==> src/rtl/rle_pkg.sv <==
// Shared definitions for the row RLE compressor / decompressor pair.
// Token format: [CNT][Y][C]; CNT==SYNC_BYTE is a row-sync marker.
package rle_pkg;

    typedef enum logic [1:0] {
        S_CNT,
        S_Y,
        S_C,
        S_EMIT
    } rle_state_t;

    localparam logic [7:0] SYNC_BYTE = 8'h00;
    localparam int         MAX_RUN   = 255;
    localparam int         RUN_W     = $clog2(MAX_RUN + 1);

    // Pixel layout {Y, C}
    localparam int Y_MSB = 15;
    localparam int Y_LSB = 8;
    localparam int C_MSB = 7;
    localparam int C_LSB = 0;

    function automatic int col_width(input int width);
        return (width > 1) ? $clog2(width) : 1;
    endfunction

endpackage

==> src/rtl/rle_col_counter.sv <==
// Column position within a RowPixelWidth-pixel row, with explicit wrap,
// row-start / row-done flags and a synchronous clear for row-sync markers.
module rle_col_counter
    import rle_pkg::*;
#(
    parameter int RowPixelWidth = 640
) (
    input  logic CLK,
    input  logic RST,
    input  logic advance,
    input  logic sync_clr,
    output logic row_start,
    output logic row_done
);

    localparam int ColW = col_width(RowPixelWidth);

    logic [ColW-1:0] col;
    logic            at_end;

    // Wrap on the exact last column so non-power-of-two widths work.
    assign at_end = (col == ColW'(RowPixelWidth - 1));

    always_ff @(posedge CLK) begin
        if (RST) begin
            col <= '0;
        end else if (sync_clr) begin
            col <= '0;
        end else if (advance) begin
            col <= at_end ? '0 : col + 1'b1;
        end
    end

    assign row_start = (col == '0);
    assign row_done  = advance && at_end;

endmodule

==> src/rtl/rle_decompressor.sv <==
// Expands [CNT][Y][C] run tokens from a FWFT byte FIFO into {Y,C} pixels.
// Define RLE_DECOMP_CHECK_EN to flag misplaced sync markers and clip row-crossing runs.
module rle_decompressor
    import rle_pkg::*;
#(
    parameter int RowPixelWidth = 640,
    parameter int PixelSize     = 16
) (
    input  logic                 CLK,
    input  logic                 RST,
    input  logic [7:0]           i_byte,
    input  logic                 i_byte_valid,
    output logic                 o_byte_ready,
    output logic [PixelSize-1:0] o_pixel,
    output logic                 o_pixel_valid,
    input  logic                 i_pixel_ready,
    output logic                 o_row_start,
    output logic                 o_row_done,
    output logic                 o_err
);

    rle_state_t       state, state_d;
    logic [RUN_W-1:0] run_left;
    logic [7:0]       y_q;
    logic             byte_acc, pix_acc, sync_hit, row_start, clip;

    // NOTE: gated by RST so the FIFO is never popped while the FSM is held in reset.
    assign o_byte_ready = !RST && (state != S_EMIT);
    assign byte_acc     = i_byte_valid && o_byte_ready;
    assign pix_acc      = o_pixel_valid && i_pixel_ready;
    assign sync_hit     = byte_acc && (state == S_CNT) && (i_byte == SYNC_BYTE);

    rle_col_counter #(
        .RowPixelWidth(RowPixelWidth)
    ) u_col (
        .CLK      (CLK),
        .RST      (RST),
        .advance  (pix_acc),
        .sync_clr (sync_hit),
        .row_start(row_start),
        .row_done (o_row_done)
    );

    assign o_row_start = o_pixel_valid && row_start;

    always_comb begin
        state_d = state;
        unique case (state)
            S_CNT:   if (byte_acc && i_byte != SYNC_BYTE) state_d = S_Y;
            S_Y:     if (byte_acc) state_d = S_C;
            S_C:     if (byte_acc) state_d = S_EMIT;
            S_EMIT:  if (pix_acc && (run_left == RUN_W'(1) || clip)) state_d = S_CNT;
            default: state_d = S_CNT;
        endcase
    end

    // NOTE: all state below uses non-blocking assignments so every register
    // samples pre-edge values regardless of statement order.
    always_ff @(posedge CLK) begin
        if (RST) begin
            state         <= S_CNT;
            run_left      <= '0;
            y_q           <= '0;
            o_pixel       <= '0;
            o_pixel_valid <= 1'b0;
        end else begin
            state         <= state_d;
            o_pixel_valid <= (state_d == S_EMIT);
            if (byte_acc) begin
                case (state)
                    S_CNT:   run_left <= i_byte;
                    S_Y:     y_q      <= i_byte;
                    S_C: begin
                        o_pixel[Y_MSB:Y_LSB] <= y_q;
                        o_pixel[C_MSB:C_LSB] <= i_byte;
                    end
                    default: ;
                endcase
            end else if (pix_acc) begin
                run_left <= clip ? '0 : run_left - 1'b1;
            end
        end
    end

`ifdef RLE_DECOMP_CHECK_EN
    // A run still owing pixels at the row end is cut short.
    assign clip = o_row_done && (run_left != RUN_W'(1));

    always_ff @(posedge CLK) begin
        if (RST) begin
            o_err <= 1'b0;
        end else if ((sync_hit && !row_start) || clip) begin
            o_err <= 1'b1;
        end
    end
`else
    assign clip  = 1'b0;
    assign o_err = 1'b0;
`endif

endmodule
==> config.mk <==
export PLATFORM = ihp-sg13g2
export DESIGN_NAME = rle_decompressor
export DESIGN_NICKNAME = d
export VERILOG_FILES = /design/src/rtl/rle_pkg.sv /design/src/rtl/rle_col_counter.sv /design/src/rtl/rle_decompressor.sv
export SDC_FILE = /design/constraint.sdc
export NUM_CORES = 1
export LEC_CHECK = 0
export BUFFER_PORTS_ARGS = -buffer_cell sg13g2_buf_2
export CAP_MARGIN = 20
export CORE_AREA = 35 35 128 131
export DETAILED_ROUTE_END_ITERATION = 6
export DIE_AREA = 0 0 163 166
export GPL_ROUTABILITY_DRIVEN = 0
export GPL_TIMING_DRIVEN = 0
export MAX_ROUTING_LAYER = Metal4
export PLACE_DENSITY = 0.71
export SLEW_MARGIN = 20
export SYNTH_ARGS = -nofsm -noshare
export SYNTH_HDL_FRONTEND = slang
export SYNTH_SLANG_ARGS = --single-unit
==> constraint.sdc <==
create_clock -name CLK -period 1.4 [get_ports CLK]
set_clock_uncertainty 0.2 [all_clocks]
set_input_delay 0.14 -clock CLK [delete_from_list [all_inputs] [get_ports CLK]]
set_output_delay 0.14 -clock CLK [all_outputs]
set_load 0.02 [all_outputs]
==> metrics.cfg, run 1 <==
[status]
outcome = completed

[power_and_ir_drop]
switching_share_pct = 17.1
pwr-share-comb_pct = 8.9
irDropWorstVdd_mv = 4.65
intPower_w = 0.00212
clkPwrFrac_pct = 21.0
p_total_w = 0.00255
power_density_nw_per_um2 = 481
seq_power_share_pct = 70.0
leakage_nw = 218
p_sw_w = 0.000438

[yosys]
yosysUniqueCellTypes = 30
synth_cells = 264
yosys.area.top_type = dfrbpq_1
netlist_area_um2 = 4150
syn_avg_cell_area_um2 = 15.7
yosys-top-cells-area = dfrbpq_1 (53%), nand2_1 (12%), a21oi_1 (8.3%)
yosysWarnings = 1
ys_seq_elements = 45
yosysSeqAreaShare_pct = 53.1
yosys.area.top_type_share_pct = 53.1

[route]
num_vias = 2000
ant_nets = 0
drtPass1Iterations = 4
viasPerCell = 5.25
wl_metal3_um = 3760
wl_metal4_um = 133
wl_um = 8540
wire_per_inst_um = 22.4
initialDrtViolationCount = 86
drc = 0
wl_metal2_um = 4650

[placement]
io_buffers = 30
hpwl_um = 6410

[sta]
finalSetupViolCount = 0
drv_fanout = 0
slew_violations = 0
tightestPinTransition_ps = 266
max_slew_margin_pct = 89.4
hold_ws_ps = 23.0
finalHoldViolations = 0
rsz0062_at_grt = true
fmax_mhz = 738
period_minus_slack_ps = 1360
min_period_over_period_pct = 96.8

[grt]
antenna_found_initial = 0
grt_pass1_vias = 2068
track_usage_pct = 5.89
grt_pass1_wl_um = 13200
grt-ovfl-total = 0
grt_max_degree = 9

[clocking]
h-tree-depth = 3
clock-root-buffer = buf_4
cts_buffer_depth = 2
clock_latency_ps = 240
cts_inserted_buffers = 9
clock-sinks = 45
clkTransAtPathRegs_ps = 50
cts_tree = done

[floorplan]
die_area_um2 = 27100
core_area_um2 = 8400
initial_core_util_pct = 49.4
fp-row-count = 24
dieHeight_um = 166
die_w_um = 163
ios = 33
nWellTaps = 0

[worst_hold_path]
hp-class = in -> reg
min_from = i_byte[2]

[finish]
final_nets = 392
drive_above_1_share_pct = 17.1
areaGrowthSynthToFinish_pct = 27.9
final_common_cell = nand2_1
diodes = 0
fillCellCount = 448
final_cell_mix = nand2_1 (65), tiehi (45), dfrbpq_1 (43)
regArea_um2 = 2210
utilization_pct = 63.2
multiInputGateArea_um2 = 1810

[job]
drv_cap = 0

[setup_path]
path_max_fanout = 5
r2r-start = state[0]$_SDFF_PP0_
setup.worst_path.end = o_row_start
arrival_ps = 1020
r2r_slack_ps = 70
cp-startpoint = u_col.col[0]$_SDFFE_PP0P_
r2r-end = run_left[6]$_SDFFE_PP0P_
r2r_cells = 8
crit_required_ps = 1060
end_kind = primary output
cp-start-kind = flip-flop
worstSetupPathType = reg -> out

-- through the flow --
step	setup WS (ps)	area [um^2]	instances	TNS, ps
after global routing	-39.8	5310	381	-48.3
after detailed placement	-240	4840	351	-2770
final	44.3	5310	381	0
after floorplan	192	4470	308	0
after global placement	64.0	4740	338	0
after CTS	10.4	5190	375	0
-- critical path, cell delays in order (launching register included) --
cell and delay, ps:
dfrbpq_2 220, nor4_2 150, nand4_1 160, nor4_2 120, buf_2 140
-- logic make-up (layout without fill, tap and decap cells) --
logic type | count (synthesis) | count (layout) | share of synthesized area [%]
other | 2 | 46 | 0.350
multiplexers | 5 | 5 | 2.18
XOR/XNOR | 8 | 8 | 2.80
AND/OR/NAND/NOR | 128 | 128 | 25.1
buffers and inverters | 22 | 95 | 4.28
flip-flops | 45 | 45 | 53.1
AO/OA/AOI/OAI | 54 | 54 | 12.2
-- layout make-up --
| type | count | share of cell area [%] |
|---|---|---|
| Tie cell | 46 | 6.29 |
| Clock buffer | 9 | 2.46 |
| Sequential cell | 45 | 41.6 |
| Inverter | 6 | 0.615 |
| Timing Repair Buffer | 63 | 12.2 |
| Multi-Input combinational cell | 195 | 34.1 |
| Clock inverter | 3 | 0.307 |
| Buffer | 14 | 2.49 |
-- worst min-delay path by stage --
stage	to	slack, ps	depth (start not counted)
floorplan	o_pixel[7]$_SDFFE_PP0P_	40	2
CTS	run_left[2]$_SDFFE_PP0P_	20	4
finish	run_left[2]$_SDFFE_PP0P_	20	4
detailed placement	o_pixel[7]$_SDFFE_PP0P_	50	2
global placement	o_pixel[9]$_SDFFE_PP0P_	70	2
global route	run_left[2]$_SDFFE_PP0P_	20	4
-- synthesized netlist by cell type --
master    count
nor2_1       26
nor4_1        6
nor3_2        1
nand4_1       3
buf_1        11
xnor2_1       4
buf_4         1
xor2_1        4
or4_1         2
nand2b_1      3
nand2b_2      1
o21ai_1      11
buf_2         3
nor3_1        7
tielo         1
inv_1         6
nand2_1      66
or3_1         1
mux2_1        5
a21oi_2       1
a21o_1        3
a22oi_1       1
nor2b_1       2
dfrbpq_1     45
tiehi         1
buf_8         1
nand3b_1      1
a21oi_1      38
and2_1        3
nand3_1       6
-- sequential cells by signal, summed over array words and instances (netlist names) --
name,flops
o_pixel,16
u_col.col,10
run_left,8
y_q,8
state,2
o_pixel_valid,1
-- per-layer routing --
metal   vias up  share of wire, %  track usage (%)
Metal1     1104                 -                -
Metal2      870                54             10.4
Metal3       26                44             6.98
Metal4        0               1.6                0
Metal5        -                 0                -
-- power groups by stage --
stage               Sequential [W]  Combinational, W  Clock (W)
floorplan                  0.00181          0.000133          0
global placement           0.00181          0.000182          0
detailed placement         0.00181          0.000192          0
CTS                        0.00179          0.000214   0.000554
global route               0.00179          0.000250   0.000600
finish                     0.00179          0.000228   0.000537
-- what timing repair did --
action / CTS / global route
pin swaps: 4 / 1
resized for setup: 6 / 16
hold endpoints to repair: 22 / 0
hold buffers: 11 / 0
endpoints found under the setup margin: 14 / 26
setup buffers: 3 / 6
Power figures use the tool's default switching activity.
==> run 2: changes to the inputs <==
Settings changed: CORE_AREA 35 35 128 131 to 35 35 118 141, DIE_AREA 0 0 163 166 to 0 0 153 176.
==> metrics.cfg, run 2 (synthesis gave the netlist of run 1 again) <==
[floorplan]
die_w_um = 153  ; -6.1%
dieHeight_um = 176  ; +6.0%
core_area_um2 = 8430  ; +0.26%
ios = 33  ; unchanged
nWellTaps = 0  ; unchanged
initial_core_util_pct = 49.3  ; -0.13 points
fp-row-count = 27  ; +13%
die_area_um2 = 26900  ; -0.48%

[clocking]
cts_inserted_buffers = 9  ; unchanged
cts_buffer_depth = 2  ; unchanged
clock_latency_ps = 230  ; about the same
cts_tree = done
clock-sinks = 45  ; unchanged
clkTransAtPathRegs_ps = 40  ; about the same
clock-root-buffer = buf_4
h-tree-depth = 3  ; unchanged

[sta]
finalSetupViolCount = 0  ; unchanged
hold_ws_ps = 13.5  ; -9.49 ps
fmax_mhz = 742  ; +0.58%
worst_slack_ps = 52.2  ; +7.84 ps
min_period_over_period_pct = 96.3  ; -0.56 points
finalHoldViolations = 0  ; unchanged
tightestPinTransition_ps = 247  ; -18.4 ps
slew_violations = 0  ; unchanged
period_minus_slack_ps = 1350  ; -7.84 ps
drv_fanout = 0  ; unchanged
totalNegativeSetupSlack_ps = 0  ; unchanged
max_slew_margin_pct = 90.1  ; +0.73 points
rsz0062_at_grt = true

[power_and_ir_drop]
irDropWorstVdd_mv = 7.75  ; +67%
intPower_w = 0.00212  ; +0.14%
power_density_nw_per_um2 = 482  ; +0.18%
leakage_nw = 224  ; +2.7%
clkPwrFrac_pct = 20.4  ; -0.6 points
seq_power_share_pct = 70.7  ; +0.7 points
pwr-share-comb_pct = 8.9  ; about the same
switching_share_pct = 16.3  ; -0.83 points
p_sw_w = 0.000413  ; -5.6%

[finish]
fillCellCount = 441  ; -1.6%
regArea_um2 = 2210  ; about the same
final_nets = 385  ; -1.8%
reg_top3 = o_pixel x16, u_col.col x10
final_cell_mix = nand2_1 (65), tiehi (45), dfrbpq_1 (42)
final_common_cell = nand2_1
areaGrowthSynthToFinish_pct = 26.6
drive_above_1_share_pct = 16.6  ; -0.48 points
utilization_pct = 62.4  ; -0.81 points
regMostFlops = o_pixel
multiInputGateArea_um2 = 1790  ; -0.90%
largest_reg_flops = 16  ; unchanged
finalInstanceArea_um2 = 5260  ; -1.0%
diodes = 0  ; unchanged

[setup_path]
arrival_ps = 1010  ; about the same
worstSetupPathType = reg -> out
r2r-start = state[0]$_SDFF_PP0_
path_max_fanout = 5  ; unchanged
r2r_slack_ps = 70  ; about the same
end_kind = primary output
crit_required_ps = 1060  ; about the same
r2r_cells = 7  ; -1
cp-start-kind = flip-flop
r2r-end = o_pixel[6]$_SDFFE_PP0P_

[grt]
grt_pass1_wl_um = 13000  ; -1.4%
busiest_layer = Metal2
grt-ovfl-total = 0  ; unchanged
antenna_found_initial = 0  ; unchanged
grtUsagemetal3_pct = 6.28  ; -0.70 points
gr-usage-metal2_pct = 11.1  ; +0.64 points
grt_pass1_vias = 2057  ; -0.53%
track_usage_pct = 5.83  ; -0.064 points
use_metal4_pct = 0  ; unchanged
grt_max_degree = 9  ; unchanged

[worst_hold_path]
hp-class = in -> reg
min_path_cells = 3  ; -1
min_from = RST
holdPathEnd = o_pixel[8]$_SDFFE_PP0P_

[route]
viasPerCell = 5.45  ; +3.8%
num_vias = 2037  ; +1.8%
wire_per_inst_um = 22.0  ; -2.0%
drtPass1Iterations = 4  ; unchanged
drc = 0  ; unchanged
initialDrtViolationCount = 99  ; +15%
ant_nets = 0  ; unchanged
wl_um = 8210  ; -3.8%

[status]
outcome = completed

[placement]
hpwl_um = 6350  ; -0.98%
io_buffers = 30  ; unchanged
place_area_um2 = 4840  ; unchanged
pre_cts_slack_ps = -343  ; -103 ps

[job]
drv_cap = 0  ; unchanged

[run 2: cell count changes in the layout (fill, tap and decap cells not counted)]
| cell | previous run | this run |
|---|---|---|
| nor3_2 | 3 | 1 |
| buf_1 | 23 | 18 |
| dfrbpq_1 | 43 | 42 |
| a21o_2 | 1 | 0 |
| a21o_1 | 2 | 3 |
| dfrbpq_2 | 2 | 3 |
| dlygate4sd3_1 | 11 | 10 |
| nor3_1 | 5 | 7 |
| buf_8 | 1 | 4 |
| buf_4 | 14 | 10 |
[run 2: worst max-delay path by stage]
stage / from / endpoint / cells past startpoint
6_report: u_col.col[0]$_SDFFE_PP0P_ / o_row_start / 4
5_1_grt: u_col.col[0]$_SDFFE_PP0P_ / o_row_start / 4
4_1_cts: u_col.col[0]$_SDFFE_PP0P_ / o_row_start / 4
3_5_place_dp: RST / run_left[3]$_SDFFE_PP0P_ / 10
3_3_place_gp: RST / run_left[3]$_SDFFE_PP0P_ / 7
2_1_floorplan: o_pixel_valid$_SDFF_PP0_ / u_col.col[9]$_SDFFE_PP0P_ / 6
[run 2: per-stage QoR]
step,power (W),instances
6_report,0.00253,374
5_1_grt,0.00263,374
4_1_cts,0.00254,373
3_5_place_dp,0.00200,351
3_3_place_gp,0.00199,338
2_1_floorplan,0.00194,308
[run 2: worst max-delay path, stage by stage (launching register included)]
cell and delay [ps]:
dfrbpq_2 210, nor4_2 140, nand4_1 190, nor4_2 110
buf_2 130
[run 2: area by class of cell]
class / instances / area share, %
inverters: 6 / 0.621
tie cells: 46 / 6.35
clock inverters: 3 / 0.311
multi-input cells: 195 / 34.1
plain buffers: 14 / 2.49
repair buffers: 56 / 11.6
flip-flops and latches: 45 / 42.0
clock buffers: 9 / 2.49
[run 2: power by group through the flow]
stage                     clock network [W]  logic [W]  registers (W)
after floorplan                           0   0.000133        0.00181
after global placement                    0   0.000183        0.00181
after detailed placement                  0   0.000192        0.00181
after CTS                          0.000541   0.000215        0.00179
after global routing               0.000589   0.000251        0.00179
final                              0.000516   0.000226        0.00179
[run 2: layer usage]
layer	up-vias	wire (um)
Metal1	1093	-
Metal2	903	4370
Metal3	41	3570
Metal4	0	275
Metal5	-	0
[run 2: timing repair]
item / CTS / global route
hold buffers: 10 / 0
pin swaps: 3 / 4
gates resized for setup: 11 / 10
setup buffers: 2 / 1
endpoints found under the setup margin: 18 / 26
endpoints found under the hold margin: 20 / 0
